==> src/rtl/res_monitor_uart.sv <==
// Sweeps resad over RES_FIRST..RES_LAST and streams "AA:DD " records plus CR LF as 8N1 UART text.
// Latency: start bit 2 cycles after the accepting edge; start is ignored while busy.
module res_monitor_uart #(
    parameter int unsigned CLKS_PER_BIT = 434,
    parameter logic [7:0]  RES_FIRST    = 8'h00,
    parameter logic [7:0]  RES_LAST     = 8'h0F
) (
    input  logic       clock,
    input  logic       reset,
    input  logic       start,
    output logic [7:0] resad,
    input  logic [7:0] resdt,
    output logic       txd,
    output logic       busy,
    output logic       done
);

    localparam int unsigned   CW       = $clog2(CLKS_PER_BIT);
    localparam logic [CW-1:0] BIT_LAST = CW'(CLKS_PER_BIT - 1);

    localparam logic [2:0] S_IDLE   = 3'd0;
    localparam logic [2:0] S_SETADR = 3'd1;
    localparam logic [2:0] S_SAMPLE = 3'd2;
    localparam logic [2:0] S_SEND   = 3'd3;
    localparam logic [2:0] S_NEXT   = 3'd4;

    logic [2:0]    state_q, state_d;
    logic [7:0]    resad_q, resad_d;
    logic [7:0]    data_q, data_d;
    logic [2:0]    char_q, char_d;
    logic [3:0]    bit_q, bit_d;
    logic [CW-1:0] clk_q, clk_d;
    logic [8:0]    shift_q, shift_d;
    logic          txd_q, txd_d;
    logic          busy_q, busy_d;
    logic          done_q, done_d;
    logic          load_en;
    logic [2:0]    load_idx;

    function automatic logic [7:0] hex_ascii(input logic [3:0] n);
        return (n < 4'd10) ? (8'h30 + {4'h0, n}) : (8'h37 + {4'h0, n});
    endfunction

    // Character indices 0..5 form a record; 6 and 7 are the CR LF line end.
    function automatic logic [7:0] char_sel(input logic [2:0] idx, input logic [7:0] a,
                                            input logic [7:0] d);
        case (idx)
            3'd0:    return hex_ascii(a[7:4]);
            3'd1:    return hex_ascii(a[3:0]);
            3'd2:    return 8'h3A;
            3'd3:    return hex_ascii(d[7:4]);
            3'd4:    return hex_ascii(d[3:0]);
            3'd5:    return 8'h20;
            3'd6:    return 8'h0D;
            default: return 8'h0A;
        endcase
    endfunction

    always_comb begin
        state_d  = state_q;
        resad_d  = resad_q;
        data_d   = data_q;
        char_d   = char_q;
        bit_d    = bit_q;
        clk_d    = clk_q;
        shift_d  = shift_q;
        txd_d    = txd_q;
        busy_d   = busy_q;
        done_d   = 1'b0;
        load_en  = 1'b0;
        load_idx = char_q;

        case (state_q)
            S_IDLE: begin
                if (start) begin
                    busy_d  = 1'b1;
                    resad_d = RES_FIRST;
                    state_d = S_SAMPLE;
                end
            end
            S_SAMPLE, S_SETADR: begin
                data_d  = resdt;
                char_d  = 3'd0;
                state_d = S_NEXT;
            end
            S_NEXT: begin
                load_en = 1'b1;
                state_d = S_SEND;
            end
            S_SEND: begin
                if (clk_q != '0) begin
                    clk_d = clk_q - 1'b1;
                end else if (bit_q != 4'd9) begin
                    txd_d   = shift_q[0];
                    shift_d = {1'b1, shift_q[8:1]};
                    bit_d   = bit_q + 4'd1;
                    clk_d   = BIT_LAST;
                end else begin
                    // Stop bit just ended: chain the next character or leave SEND.
                    case (char_q)
                        3'd5: begin
                            if (resad_q != RES_LAST) begin
                                resad_d = resad_q + 8'd1;
                                state_d = S_SETADR;
                            end else begin
                                load_en  = 1'b1;
                                load_idx = 3'd6;
                                char_d   = 3'd6;
                            end
                        end
                        3'd7: begin
                            done_d  = 1'b1;
                            busy_d  = 1'b0;
                            resad_d = RES_FIRST;
                            state_d = S_IDLE;
                        end
                        default: begin
                            load_en  = 1'b1;
                            load_idx = char_q + 3'd1;
                            char_d   = char_q + 3'd1;
                        end
                    endcase
                end
            end
            default: state_d = S_IDLE;
        endcase

        if (load_en) begin
            shift_d = {1'b1, char_sel(load_idx, resad_q, data_q)};
            txd_d   = 1'b0;
            bit_d   = 4'd0;
            clk_d   = BIT_LAST;
        end
    end

    always_ff @(posedge clock) begin
        if (reset) begin
            state_q <= S_IDLE;
            resad_q <= RES_FIRST;
            data_q  <= 8'h00;
            char_q  <= 3'd0;
            bit_q   <= 4'd0;
            clk_q   <= '0;
            shift_q <= 9'h000;
            txd_q   <= 1'b1;
            busy_q  <= 1'b0;
            done_q  <= 1'b0;
        end else begin
            state_q <= state_d;
            resad_q <= resad_d;
            data_q  <= data_d;
            char_q  <= char_d;
            bit_q   <= bit_d;
            clk_q   <= clk_d;
            shift_q <= shift_d;
            txd_q   <= txd_d;
            busy_q  <= busy_d;
            done_q  <= done_d;
        end
    end

    assign resad = resad_q;
    assign txd   = txd_q;
    assign busy  = busy_q;
    assign done  = done_q;

endmodule

==> config.mk <==
export PLATFORM = ihp-sg13g2
export DESIGN_NAME = res_monitor_uart
export DESIGN_NICKNAME = d
export VERILOG_FILES = /design/src/rtl/res_monitor_uart.sv
export SDC_FILE = /design/constraint.sdc
export NUM_CORES = 1
export LEC_CHECK = 0
export ABC_CLOCK_PERIOD_IN_PS = 4400
export CAP_MARGIN = 20
export CORE_UTILIZATION = 40
export DETAILED_ROUTE_END_ITERATION = 10
export DONT_BUFFER_PORTS = 1
export MAX_ROUTING_LAYER = Metal4
export SLEW_MARGIN = 15
export SYNTH_ARGS = -nofsm -noshare
export SYNTH_HDL_FRONTEND = slang
export SYNTH_SLANG_ARGS = --single-unit
==> constraint.sdc <==
create_clock -name clock -period 4.4 [get_ports clock]
set_input_delay 0.88 -clock clock [delete_from_list [all_inputs] [get_ports clock]]
set_output_delay 0.88 -clock clock [all_outputs]
set_load 0.01 [all_outputs]
# [Word-level counts from Yosys, hierarchy flattened]
# Cells that the tools add are included.
[word_totals] reg_bits=47 inputBits=11 out_inout_bits=11
[op_classes] addsub=12 order_cmp=4 eq_ne=21 n_mux=46 bitwise=2 n_reduce_logical=19
[op_table] op="$mux W9" count=8
[op_table] op="$add A6 B4 Y7 const A" count=8
[op_table] op="$pmux W7 S7" count=1
[op_table] op="$mux W8" count=4
[op_table] op="$pmux W8 S2" count=2
[op_table] op="$mux W7" count=4
[op_table] op="$mux W3" count=8
[op_table] op="$eq A3 B3 Y1 const B" count=6
[op_table] op="$pmux W3 S2" count=3
[op_table] op="$lt A4 B4 Y1 const B" count=4
[op_table] op="$eq A3 B2 Y1 const B" count=4
[op_table] op="$mux W1" count=12
[op_table] op="$pmux W3 S4" count=1
[op_table] op="$ne A2 B2 Y1 const B" count=5
[op_table] op="$reduce_and A5 Y1" count=2
[op_table] op="$reduce_bool A2 Y1" count=5
[op_table] op="$reduce_bool A9 Y1" count=1
[op_table] op="$sub A9 B1 Y9 const B" count=1
[op_table] op="$add A8 B1 Y8 const B" count=1
[op_table] op="$ne A8 B4 Y1 const B" count=1
[op_table] op="$eq A3 B1 Y1 const B" count=2
[op_table] op="$logic_not A3 Y1" count=2
[op_table] op="$ne A3 B3 Y1 const B" count=2
[op_table] op="$pmux W1 S2" count=3
[op_table] op="10 further kinds" count=14

# [Longest topological paths before layout]
# Gate-level depths: netlist (run 1).
[depth] depth_word=9 ltp_mapped=10 ltp_nobuf=7

# [Worst setup path before layout (run 1)]
# No wires, ideal clock.
[synth_timing] path_kind="input -> register" startpoint="in start" endpoint="reg resad_q[3] (netlist: resad[3])" arrival_ns=1.485 required_time_ns=4.279 setup_slack_ns=2.794 cell_stages=5 cell_sequence="nand3b_1 > a22oi_1 > nand4_1 > xor2_1 > nor2_1"
[synth_via] elab_chain_cells=2
[synth_rtl] element="start, declared" line="10" rtl="input logic start,"
[synth_rtl] element="$ne A2 B2 Y1 (no source line)"
[synth_rtl] element="$reduce_and A6 Y1 (no source line)"
[synth_rtl] element="end signal, assigned" line="150" rtl="resad_q <= resad_d;"
[synth_rtl] element="end, declared" line="28" rtl="logic [7:0] resad_q, resad_d;"
# Every way passes these cells.
# A chain may end at the register's enable or synchronous reset.

# [Final worst setup path (run 1)]
[layout_timing] startpoint="reg clk_q[0]" endpoint="reg shift_q[0]"
[layout_via] elab_chain_cells=6
[layout_rtl] element="start, declared" line="32" rtl="logic [CW-1:0] clk_q, clk_d;"
[layout_rtl] element="start signal, assigned" line="154" rtl="clk_q <= clk_d;"
[layout_rtl] element="$reduce_bool A9 Y1 (*)" line="91" rtl="if (clk_q != '0) begin"
[layout_rtl] element="$mux W3"
[layout_rtl] element="$mux W3" line="73" rtl="case (state_q)"
[layout_rtl] element="$eq A3 B3 Y1 (tied with other cells)" line="47" rtl="case (idx)"
[layout_rtl] element="$pmux W7 S7" line="47"
[layout_rtl] element="$mux W9" line="128" rtl="if (load_en) begin"
[layout_rtl] element="end signal, assigned" line="155" rtl="shift_q <= shift_d;"
[layout_rtl] element="end, declared" line="33" rtl="logic [8:0] shift_q, shift_d;"
# Mark *: on every way between the ends. The rest lies on a longest branch, timed or not.

==> results of run 1 <==
flip-flops by register name (all words and copies together) (netlist names), 3 cells and up:
name and cells:
clk_q 9, shift_q 9, data_q 8, resad 8, bit_q 4, char_q 3, state_q 3
worst max-delay path: stages, from the launching register on:
cell and delay (ps):
sg13g2_dfrbpq_1 210, sg13g2_or4_1 270, sg13g2_nor3_2 150, sg13g2_and2_1 220, sg13g2_buf_1 180, sg13g2_buf_1 180, sg13g2_mux2_1 190, sg13g2_o21ai_1 90
sg13g2_and4_1 190, sg13g2_o21ai_1 70
routing by layer:
metal | part of all wire, % | wire [um]
Metal3 | 46 | 4953
Metal2 | 49 | 5262
Metal4 | 4.3 | 459
Metal5 | 0 | 0
cells in the final DEF (no fill, tap or decap), drive strengths merged, types with 15 or more instances in the layout:
master,netlist,layout
buf,26,35
a21oi,50,50
nor2,47,47
dfrbpq,47,47
inv,15,16
o21ai,47,47
nand2,33,33
nor3,21,21
nand2b,15,15
tiehi,1,47
kinds of logic (layout without fill, tap and decap cells):
logic type | count (synthesis) | in the layout | share of synthesized area, %
compound gates | 113 | 113 | 19.00
xor+xnor | 17 | 17 | 4.250
simple gates | 187 | 187 | 29.75
flops | 47 | 47 | 39.66
mux | 3 | 3 | 0.9375
buf+inv | 41 | 51 | 6.282
other cells | 1 | 47 | 0.1250
worst paths after layout:
kind	cells past startpoint	end	from
setup / recovery	9	shift_q[0]	clk_q[0]
hold / removal	2	shift_q[8]	shift_q[8]
setup reg to reg	9	shift_q[0]	clk_q[0]
hold reg to reg	2	shift_q[8]	shift_q[8]
area by class of cell:
type / count / area, um^2 / share of cell area [%]
clock buffers: 9 / 130.6 / 2.113
clock inverters: 1 / 5.443 / 0.08805
tie cells: 47 / 341.1 / 5.518
flip-flops and latches: 47 / 2302 / 37.25
multi-input cells: 320 / 3132 / 50.66
repair buffers: 26 / 188.7 / 3.053
inverters: 15 / 81.65 / 1.321
per-stage QoR:
step / utilization (%) / std cells / cell area, um^2 / total power [mW]
floorplan: - / 455 / 6140 / 0.6916
global placement: 42.99 / 455 / 6046 / 0.7055
detailed placement: 42.99 / 455 / 6046 / 0.7076
CTS: 43.96 / 465 / 6182 / 0.8763
global route: 43.96 / 465 / 6182 / 0.9075
finish: 43.96 / 465 / 6182 / 0.8682
power breakdown:
| part | total, mW | switching [mW] | internal, mW |
|---|---|---|---|
| Clock | 0.168 | 0.0912 | 0.0759 |
| Combinational | 0.0829 | 0.0526 | 0.0303 |
| Sequential | 0.618 | 0.0128 | 0.605 |
==> impl_metrics.sql, run 1 <==
INSERT INTO impl_metrics (metric_group, metric, value, unit) VALUES
('status', 'status', 'finished clean', ''),
('drt', 'drt_first_pass_iters', '4', ''),
('yosys', 'synth-seq-area-share', '39.66', '%'),
('cts', 'clock_sink_count', '47', ''),
('yosys', 'synthDominantAreaCellType', 'sg13g2_dfrbpq_1', ''),
('worst_setup_path', 'critical_path.endpoint_type', 'flip-flop', ''),
('placed_design', 'hpwl', '8339', 'um'),
('grt', 'grt_busiest_layer', 'Metal2', ''),
('placed_design', 'port-buffer-count', '0', ''),
('yosys', 'postSynth.topFlopCell', 'sg13g2_dfrbpq_1', ''),
('sta', 'maxSlewViolCount', '0', ''),
('grt', 'global_route.overflow_total', '0', ''),
('pwr', 'cellLeakagePower', '505.1', 'nW'),
('cts', 'clk-insertion-delay-late', '230', 'ps'),
('sta', 'final_hold_viol_count', '0', ''),
('cts', 'cts_tree', 'done', ''),
('floorplanning', 'floorplan.die_area', '0.02417', 'mm^2'),
('floorplanning', 'chipWidth', '155.5', 'um'),
('drt', 'avgViaCountPerCell', '6.245', ''),
('floorplanning', 'area_of_the_core_region', '0.01406', 'mm^2'),
('drt', 'route.vias.total', '2904', ''),
('grt', 'antenna_found_initial', '0', ''),
('cts', 'htreeDepth', '3', ''),
('cts', 'post_cts_resized', '0', ''),
('yosys', 'synth_top_cells_by_area', 'sg13g2_dfrbpq_1 40%, sg13g2_o21ai_1 7.3%, sg13g2_a21oi_1 7.0%', ''),
('worst_setup_path', 'cp.arrival', '1990', 'ps'),
('sta', 'maxSlewHeadroom', '79.92', '%'),
('pwr', 'power_per_cell_area', '140.4', 'mW/mm^2'),
('grt', 'globalRoutemetal3Util', '10.45', '%'),
('sta', 'fin_worst_hold_slack', '292.9', 'ps'),
('cts', 'cts_made_buffers', '9', ''),
('worst_setup_path', 'worstPathRequired', '4510', 'ps'),
('cts', 'cts_root_buffer', 'sg13g2_buf_4', ''),
('layout', 'syn2layout_area_growth', '6.469', '%'),
('yosys', 'synth-seq-cells', '47', ''),
('sta', 'grt_setup_unrepaired', 'no', ''),
('cts', 'cts_max_path_buffers', '2', ''),
('drt', 'wirelength', '10680', 'um'),
('yosys', 'synthTopCellsByCount', '47 x sg13g2_dfrbpq_1, 47 x sg13g2_o21ai_1, 46 x sg13g2_nor2_1', ''),
('sta', 'timing.final.crit_period', '1873', 'ps'),
('sta', 'setup_total_negative_slack', '0', 'ps'),
('floorplanning', 'std_cell_rows', '31', ''),
('layout', 'final_net_count', '477', ''),
('sta', 'worstMarginPinSlew', '503.4', 'ps'),
('yosys', 'post_synth_num_cell_types', '36', ''),
('sta', 'highest_clock_rate', '533.8', 'MHz'),
('min_path', 'min-delay-path-class', 'reg -> reg', ''),
('sta', 'setup_viol', '0', ''),
('grt', 'grt_use_total', '8.740', '%'),
('layout', 'final.fill_count', '892', ''),
('yosys', 'synth_warnings', '1', ''),
('sta', 'postLayoutSetupSlackWorst', '2527', 'ps'),
('grt', 'grt_first_pass_wirelength', '17580', 'um'),
('drt', 'drt_iter0_markers', '172', ''),
('layout', 'drive_above_1_share', '4.946', '%'),
('placed_design', 'replace_congestion', '0.5990', ''),
('grt', 'grt_pass1_vias', '2937', ''),
('floorplanning', 'boundaryPins', '22', ''),
('grt', 'grt_util_metal4', '0.03784', '%'),
('yosys', 'synthesized_area_per_cell', '14.20', 'um^2'),
('drt', 'post-route-drc-count', '0', ''),
('run', 'maxCapViolations', '0', ''),
('worst_setup_path', 'critical_path_fanouts_max', '8', ''),
('sta', 'finClkSkew', '4.457', 'ps'),
('layout', 'n_antenna_cell', '0', ''),
('worst_setup_path', 'crit_type', 'reg -> reg', ''),
('floorplanning', 'initial_utilization', '41.29', '%'),
('drt', 'avgRoutedWirePerCell', '22.96', 'um'),
('yosys', 'synth_area', '0.005806', 'mm^2'),
('placed_design', 'pre_cts_slack', '2543', 'ps'),
('yosys', 'syn_inst', '409', ''),
('grt', 'metal2_usage', '15.23', '%'),
('grt', 'grt_max_degree', '38', ''),
('sta', 'timing.final.crit_share', '42.58', '%'),
('drt', 'final_ant_viol_nets', '0', ''),
('cts', 'cts.reportedPaths.clkPinSlew', '40', 'ps'),
('worst_setup_path', 'reg2reg_setup_slack', '2530', 'ps'),
('floorplanning', 'count_of_inserted_tapcells', '0', ''),
('sta', 'max_fanout_violation_count', '0', ''),
('pwr', 'power.ir.vdd_worst', '0.001462', 'V'),
('worst_setup_path', 'critPathLaunchType', 'flip-flop', ''),
('cts', 'cts_post_setup_buffers_inserted', '0', ''),
('floorplanning', 'die_height', '155.5', 'um'),
('yosys', 'synth_top_area_share', '39.66', '%'),
('cts', 'cts.hold.buffers_added', '0', '');
Power figures use the tool's default switching activity.
==> run 2: changes to the inputs <==
- ABC_AREA: not set -> 1
- ABC_CLOCK_PERIOD_IN_PS: 4400 -> 1500
- clock period: 4.4 -> 1.5 ns (I/O delays scaled with it)
==> impl_metrics.sql, run 2 <==
INSERT INTO impl_metrics (metric_group, metric, value, unit) VALUES
('status', 'status', 'finished, violations left', ''),
('status', 'violated_checks', 'setup timing', ''),
('worst_setup_path', 'critPathLaunchType', 'flip-flop', ''),
('sta', 'maxSlewViolCount', '0', ''),
('yosys', 'post_synth_xor_area_fraction', '1.711', '%'),
('worst_setup_path', 'timing.critical_path.max_delay_family', 'simple AND/OR/NAND/NOR gates', ''),
('worst_setup_path', 'critical_path.most_common_cell', 'sg13g2_nand3_1', ''),
('yosys', 'synth_warnings', '1', ''),
('cts', 'clock_sink_count', '47', ''),
('sta', 'highest_clock_rate', '515.1', 'MHz'),
('drt', 'final_ant_viol_nets', '0', ''),
('yosys', 'yosysMostFrequentCell', 'sg13g2_inv_1', ''),
('yosys', 'synthesized_area_per_cell', '13.19', 'um^2'),
('grt', 'grt_max_degree', '21', ''),
('sta', 'timing.final.crit_period', '1941', 'ps'),
('yosys', 'post_synth_and_or_nand_nor_area_fraction', '28.65', '%'),
('pwr', 'power_per_cell_area', '662.1', 'mW/mm^2'),
('worst_setup_path', 'worstReg2RegEnd', 'shift_q[2]', ''),
('sta', 'final_hold_viol_count', '0', ''),
('pwr', 'cellLeakagePower', '364.6', 'nW'),
('cts', 'cts_max_path_buffers', '2', ''),
('yosys', 'synthDominantAreaCellType', 'sg13g2_dfrbpq_1', ''),
('sta', 'timing.final.crit_share', '129.4', '%'),
('drt', 'routed-wl-metal4', '630', 'um'),
('run', 'maxCapViolations', '0', ''),
('min_path', 'min-delay-path-class', 'in -> reg', ''),
('worst_setup_path', 'regToRegStartpoint', 'clk_q[0]', ''),
('sta', 'setup_total_negative_slack', '-8185', 'ps'),
('grt', 'antenna_found_initial', '0', ''),
('placed_design', 'dpl_cell_area', '0.006147', 'mm^2'),
('yosys', 'synth-seq-area-share', '45.23', '%'),
('layout', 'drive_above_1_share', '18.02', '%'),
('drt', 'wl_metal3', '4298', 'um'),
('cts', 'cts_made_buffers', '9', ''),
('worst_setup_path', 'worstPathRequired', '1620', 'ps'),
('worst_setup_path', 'critPathMaxStageDelay', '190', 'ps'),
('yosys', 'share_of_the_synthesized_area_in_compound_gates_ao_oa_aoi_oai', '16.89', '%'),
('yosys', 'synth.mux.area_fraction', '0', '%'),
('worst_setup_path', 'crit_chain', 'nor2_2 > nand3_1 > nor3_2 > nand3_1 > buf_4 > nor3_2 > nand3_1 > buf_1 > a21oi_2 > nand3_1 > nor2_2 > buf_1 > nand3_1 > nand4_1 > nand2_1 > a21oi_1', ''),
('sta', 'fin_worst_hold_slack', '113.7', 'ps'),
('drt', 'drt_first_pass_iters', '4', ''),
('floorplanning', 'initial_utilization', '41.35', '%'),
('placed_design', 'hpwl', '7960', 'um'),
('grt', 'grt_pass1_vias', '3010', ''),
('layout', 'most_common_cell_after_layout_fill_and_taps_aside', 'sg13g2_buf_1', ''),
('yosys', 'postSynth.topFlopCell', 'sg13g2_dfrbpq_1', ''),
('drt', 'dr.max_layer_used', 'Metal4', ''),
('yosys', 'synth_top_area_share', '45.23', '%'),
('sta', 'max_fanout_violation_count', '0', ''),
('drt', 'drt_iter0_markers', '203', ''),
('placed_design', 'port-buffer-count', '0', ''),
('worst_setup_path', 'worstSetupPathDepth', '16', ''),
('layout', 'reg.largest.list', 'clk_q: 9 flops, shift_q: 9 flops', ''),
('worst_setup_path', 'cpMaxStageDelayCell', 'sg13g2_dfrbpq_2', ''),
('drt', 'routedLengthmetal2', '6109', 'um'),
('worst_setup_path', 'critical_path.endpoint', 'shift_q[2]', ''),
('sta', 'maxSlewHeadroom', '92.37', '%'),
('layout', 'final_util', '56.13', '%'),
('worst_setup_path', 'critical_path_fanouts_max', '5', ''),
('yosys', 'synth_top_cells_by_area', 'sg13g2_dfrbpq_1 45%, sg13g2_a21oi_1 9.1%, sg13g2_nand2_1 7.4%', ''),
('drt', 'wirelength', '11040', 'um'),
('cts', 'cts_root_buffer', 'sg13g2_buf_4', ''),
('layout', 'final_net_count', '578', ''),
('pwr', 'power.ir.vdd_worst', '0.007810', 'V'),
('cts', 'cts.reportedPaths.clkPinSlew', '60', 'ps'),
('grt', 'grt_use_total', '9.891', '%'),
('yosys', 'synth-seq-cells', '47', ''),
('worst_setup_path', 'worst_setup_path_startpoint', 'clk_q[0]', ''),
('floorplanning', 'count_of_inserted_tapcells', '0', ''),
('worst_setup_path', 'reg2reg_setup_slack', '-440', 'ps'),
('grt', 'global_route.overflow_total', '0', ''),
('sta', 'finClkSkew', '11.88', 'ps'),
('sta', 'setup_viol', '31', ''),
('cts', 'htreeDepth', '3', ''),
('drt', 'route.vias.total', '3031', ''),
('worst_setup_path', 'crit_buf_inv', '3', ''),
('floorplanning', 'floorplan.die_area', '0.02185', 'mm^2'),
('pwr', 'total_power', '4.576', 'mW'),
('sta', 'grt_setup_unrepaired', 'yes', ''),
('worst_setup_path', 'ff2ff_path_depth', '16', ''),
('layout', 'most-common-layout-cells', '105 x sg13g2_buf_1, 51 x sg13g2_inv_1, 47 x sg13g2_tiehi', ''),
('layout', 'fin_area', '0.006911', 'mm^2'),
('floorplanning', 'chipWidth', '147.8', 'um'),
('layout', 'syn2layout_area_growth', '35.74', '%'),
('floorplanning', 'std_cell_rows', '29', ''),
('yosys', 'syn_inst', '386', ''),
('drt', 'avgViaCountPerCell', '5.355', ''),
('cts', 'clk-insertion-delay-late', '240', 'ps'),
('placed_design', 'replace_congestion', '0.5992', ''),
('layout', 'n_antenna_cell', '0', ''),
('floorplanning', 'die_height', '147.8', 'um'),
('worst_setup_path', 'cp.arrival', '2060', 'ps'),
('sta', 'worstMarginPinSlew', '191.4', 'ps'),
('worst_setup_path', 'critical_path.endpoint_type', 'flip-flop', ''),
('floorplanning', 'boundaryPins', '22', ''),
('yosys', 'synth_area', '0.005091', 'mm^2'),
('worst_setup_path', 'crit_type', 'reg -> reg', ''),
('cts', 'cts_tree', 'done', ''),
('cts', 'cts.hold.buffers_added', '0', ''),
('floorplanning', 'area_of_the_core_region', '0.01231', 'mm^2'),
('yosys', 'synth_comb_area_leader', 'simple AND/OR/NAND/NOR gates', ''),
('drt', 'post-route-drc-count', '0', ''),
('yosys', 'synthTopCellsByCount', '55 x sg13g2_inv_1, 52 x sg13g2_nand2_1, 51 x sg13g2_a21oi_1, 51 x sg13g2_nor2_1, 47 x sg13g2_dfrbpq_1', ''),
('yosys', 'post_synth_num_cell_types', '25', ''),
('grt', 'grt_first_pass_wirelength', '17790', 'um'),
('sta', 'postLayoutSetupSlackWorst', '-441.2', 'ps'),
('drt', 'avgRoutedWirePerCell', '19.50', 'um');
-- run 2: cell types whose count changed in the layout (fill, tap and decap cells not counted), moves of 10 or more --
cell	previous run	this run
sg13g2_buf_1	26	105
sg13g2_inv_1	16	51
sg13g2_nor2_2	1	17
sg13g2_nand2_2	1	14
sg13g2_o21ai_1	47	34
sg13g2_buf_2	0	12
sg13g2_nand2_1	32	43
sg13g2_or2_1	11	0
sg13g2_a21oi_2	5	15
-- run 2: cells by family after synthesis --
logic type,after synthesis
DFF,47
AOI/OAI and AO/OA,92
xor gates and xnor gates,6
buffers and inverters,64
other,1
and+or+nand+nor,176
-- run 2: stage by stage --
stage / cells / setup WS [ps]
2_1_floorplan: 432 / -334.7
3_3_place_gp: 526 / -280.7
3_5_place_dp: 526 / -382.1
4_1_cts: 570 / -305.0
5_1_grt: 566 / -599.9
6_report: 566 / -441.2
-- run 2: timing repair --
action / in CTS / in global routing
resized for setup: 34 / 46
endpoints found under the setup margin: 31 / 33
setup buffers: 43 / 12
pin swaps: 17 / 22
-- run 2: worst min path at each step --
stage,endpoint,slack [ps],start,depth (start not counted)
global placement,shift_q[8],280,shift_q[8],2
detailed placement,shift_q[8],280,shift_q[8],2
floorplan,shift_q[8],270,shift_q[8],2
global route,shift_q[8],90,reset,1
CTS,shift_q[8],110,reset,1
finish,shift_q[0],110,reset,1
-- run 2: layout make-up --
type                       instances  area (um^2)
clock buffer                       9        130.6
clock inverter                     1        5.443
fill                             723         5401
inverter                          60        355.6
multi-input combinational        274         2616
sequential                        47         2306
tie                               47        341.1
timing repair buffer             128         1156
-- run 2: where the power goes --
| group | switching [mW] | total [mW] | internal (mW) |
|---|---|---|---|
| registers | 0.111 | 2.19 | 2.08 |
| clock network | 0.286 | 0.510 | 0.223 |
| logic | 1.01 | 1.88 | 0.868 |
-- run 2: layer usage --
| metal | vias to the layer above | GRT usage, % |
|---|---|---|
| Metal1 | 1621 | - |
| Metal2 | 1313 | 18.86 |
| Metal3 | 97 | 10.34 |
| Metal4 | 0 | 0.3383 |
| Metal5 | - | - |
==> run 3: changes to the inputs <==
- ABC_AREA: 1 -> not set
- CORE_MARGIN: not set -> 24
==> impl_metrics.sql, run 3 (synthesized netlist as in run 1, its figures left out) <==
INSERT INTO impl_metrics (metric_group, metric, value, unit) VALUES
('status', 'status', 'finished clean', ''),
('floorplanning', 'die_height', '168.5', 'um'),
('floorplanning', 'count_of_inserted_tapcells', '0', ''),
('cts', 'cts_root_buffer', 'sg13g2_buf_4', ''),
('pwr', 'power_switching', '482.3', 'uW'),
('layout', 'final_net_count', '533', ''),
('drt', 'post-route-drc-count', '0', ''),
('grt', 'grt_use_total', '7.992', '%'),
('layout', 'final_util', '47.60', '%'),
('worst_setup_path', 'ff2ff_path_depth', '9', ''),
('cts', 'htreeDepth', '3', ''),
('grt', 'grt_pass1_vias', '3238', ''),
('layout', 'syn2layout_area_growth', '15.75', '%'),
('placed_design', 'dpl_cell_area', '0.006439', 'mm^2'),
('grt', 'global_route.overflow_total', '0', ''),
('sta', 'maxSlewHeadroom', '88.29', '%'),
('placed_design', 'port-buffer-count', '0', ''),
('min_path', 'min-delay-path-class', 'in -> reg', ''),
('pwr', 'power_per_cell_area', '385.6', 'mW/mm^2'),
('floorplanning', 'initial_utilization', '41.13', '%'),
('cts', 'cts.hold.buffers_added', '0', ''),
('layout', 'most-common-layout-cells', '70 x sg13g2_buf_1, 47 x sg13g2_o21ai_1, 47 x sg13g2_dfrbpq_1, 47 x sg13g2_tiehi, 45 x sg13g2_a21oi_1', ''),
('sta', 'timing.final.crit_share', '97.59', '%'),
('sta', 'grt_setup_unrepaired', 'yes', ''),
('worst_setup_path', 'critPathLaunchType', 'flip-flop', ''),
('floorplanning', 'boundaryPins', '22', ''),
('worst_setup_path', 'crit_buf_inv', '3', ''),
('worst_setup_path', 'critical_path.most_common_cell', 'sg13g2_or4_1', ''),
('pwr', 'logic_gate_share_of_total_power', '11.0', '%'),
('pwr', 'internal_power', '2.109', 'mW'),
('drt', 'final_ant_viol_nets', '0', ''),
('layout', 'most_common_cell_after_layout_fill_and_taps_aside', 'sg13g2_buf_1', ''),
('worst_setup_path', 'critical_path_fanouts_max', '7', ''),
('drt', 'avgViaCountPerCell', '5.996', ''),
('grt', 'grt_max_degree', '38', ''),
('drt', 'drt_first_pass_iters', '4', ''),
('worst_setup_path', 'reg2reg_setup_slack', '40', 'ps'),
('min_path', 'worstHoldEndpoint', 'shift_q[8]', ''),
('worst_setup_path', 'critical_path.endpoint_type', 'flip-flop', ''),
('drt', 'wirelength', '11570', 'um'),
('sta', 'final_hold_viol_count', '0', ''),
('worst_setup_path', 'timing.critical_path.max_delay_family', 'simple AND/OR/NAND/NOR gates', ''),
('layout', 'final.fill_count', '882', ''),
('cts', 'cts.reportedPaths.clkPinSlew', '50', 'ps'),
('layout', 'post_route_insts_no_fill', '521', ''),
('cts', 'cts_tree', 'done', ''),
('sta', 'max_fanout_violation_count', '0', ''),
('floorplanning', 'floorplan.die_area', '0.02839', 'mm^2'),
('min_path', 'min_delay_path_depth', '1', ''),
('cts', 'cts_made_buffers', '9', ''),
('cts', 'clk-insertion-delay-late', '240', 'ps'),
('sta', 'highest_clock_rate', '683.1', 'MHz'),
('floorplanning', 'std_cell_rows', '31', ''),
('worst_setup_path', 'cpMaxStageDelayCell', 'sg13g2_or4_1', ''),
('pwr', 'power.ir.vdd_worst', '0.005217', 'V'),
('cts', 'cts_max_path_buffers', '2', ''),
('grt', 'antenna_found_initial', '0', ''),
('worst_setup_path', 'crit_type', 'reg -> reg', ''),
('floorplanning', 'chipWidth', '168.5', 'um'),
('placed_design', 'placedCellCount', '502', ''),
('layout', 'reg.largest.list', 'clk_q: 9 flops, shift_q: 9 flops', ''),
('pwr', 'switching_share', '18.61', '%'),
('worst_setup_path', 'worstReg2RegEnd', 'shift_q[6]', ''),
('sta', 'setup_viol', '0', ''),
('sta', 'timing.final.crit_period', '1464', 'ps'),
('placed_design', 'replace_congestion', '0.6127', ''),
('worst_setup_path', 'worstPathRequired', '1620', 'ps'),
('worst_setup_path', 'regToRegStartpoint', 'clk_q[5]', ''),
('placed_design', 'hpwl', '9107', 'um'),
('sta', 'maxSlewViolCount', '0', ''),
('worst_setup_path', 'cp.arrival', '1580', 'ps'),
('layout', 'fin_area', '0.006721', 'mm^2'),
('floorplanning', 'area_of_the_core_region', '0.01412', 'mm^2'),
('worst_setup_path', 'crit_chain', 'or4_1 > nor3_2 > nand2_2 > buf_4 > buf_8 > buf_2 > or4_1 > a21o_1 > a21oi_1', ''),
('cts', 'clock_sink_count', '47', ''),
('sta', 'worstMarginPinSlew', '293.6', 'ps'),
('drt', 'drt_iter0_markers', '146', ''),
('layout', 'n_antenna_cell', '0', ''),
('pwr', 'power_frac_seq', '69.6', '%'),
('sta', 'finClkSkew', '9.258', 'ps'),
('run', 'maxCapViolations', '0', ''),
('layout', 'drive_above_1_share', '8.253', '%'),
('drt', 'avgRoutedWirePerCell', '22.21', 'um'),
('drt', 'route.vias.total', '3124', ''),
('grt', 'grt_first_pass_wirelength', '19100', 'um'),
('pwr', 'clockPowerShare', '19.4', '%'),
('worst_setup_path', 'critPathMaxStageDelay', '230', 'ps'),
('pwr', 'total_power', '2.592', 'mW'),
('min_path', 'hold_start', 'reset', ''),
('sta', 'fin_worst_hold_slack', '116.3', 'ps'),
('pwr', 'cellLeakagePower', '479.1', 'nW');
[run 3: cell count changes in the layout (fill, tap and decap cells not counted), sizes merged, moves of 6 or more]
| cell | change |
|---|---|
| or2 | +11 |
| nor4 | +9 |
| inv | -45 |
| xnor2 | +6 |
| buf | -46 |
| nand3 | -9 |
| nor2 | -10 |
| nand2 | -24 |
| o21ai | +13 |
| nor2b | +8 |
| or3 | +6 |
[run 3: power groups by stage]
stage                     logic (mW)  registers, mW  clock network (mW)
after floorplan                0.206           1.82                   0
after global placement         0.270           1.83                   0
after detailed placement       0.274           1.83                   0
after CTS                      0.278           1.80               0.527
after global routing           0.324           1.81               0.570
final                          0.285           1.80               0.503
[run 3: area by class of cell]
class	instances	area, um^2	share of cell area, %
Clock buffer	9	130.6	1.944
Clock inverter	1	5.443	0.08099
Inverter	15	81.65	1.215
Multi-Input combinational cell	320	3177	47.27
Sequential cell	47	2302	34.26
Tie cell	47	341.1	5.076
Timing Repair Buffer	82	682.2	10.15
[run 3: worst max-delay path by stage]
stage,start,endpoint,slack [ps],depth (start not counted)
5_1_grt,clk_q[0],resad[6],-60,8
3_3_place_gp,clk_q[0],shift_q[5],30,9
2_1_floorplan,resad[2],shift_q[1],120,8
3_5_place_dp,clk_q[0],shift_q[3],10,9
6_report,clk_q[5],shift_q[6],40,9
4_1_cts,clk_q[0],shift_q[3],1,9
[run 3: timing repair]
action | 4_1_cts | 5_1_grt
resized for setup | 2 | 9
pin swaps | 0 | 16
endpoints found under the setup margin | 4 | 18
setup buffers | 0 | 9
[run 3: per-stage QoR]
step,TNS (ps),worst slack [ps]
floorplan,0,116.9
global placement,0,32.59
detailed placement,0,12.80
CTS,0,0.9720
global route,-456.7,-64.38
finish,0,36.17
[run 3: routing by layer]
| layer | routed length (um) | global-route usage (%) | share of wire (%) | vias up |
|---|---|---|---|---|
| Metal1 | - | - | - | 1643 |
| Metal3 | 5370 | 9.498 | 46 | 64 |
| Metal2 | 5811 | 13.85 | 50 | 1417 |
| Metal5 | 0 | - | 0 | - |
| Metal4 | 388 | 0.1898 | 3.4 | 0 |
[run 3: worst register-to-register path, stage by stage (launching register included)]
cell and delay [ps]:
sg13g2_dfrbpq_1 190, sg13g2_or4_1 230, sg13g2_nor3_2 120, sg13g2_nand2_2 130, sg13g2_buf_4 110, sg13g2_buf_8 70, sg13g2_buf_2 110, sg13g2_or4_1 190
sg13g2_a21o_1 130, sg13g2_a21oi_1 70
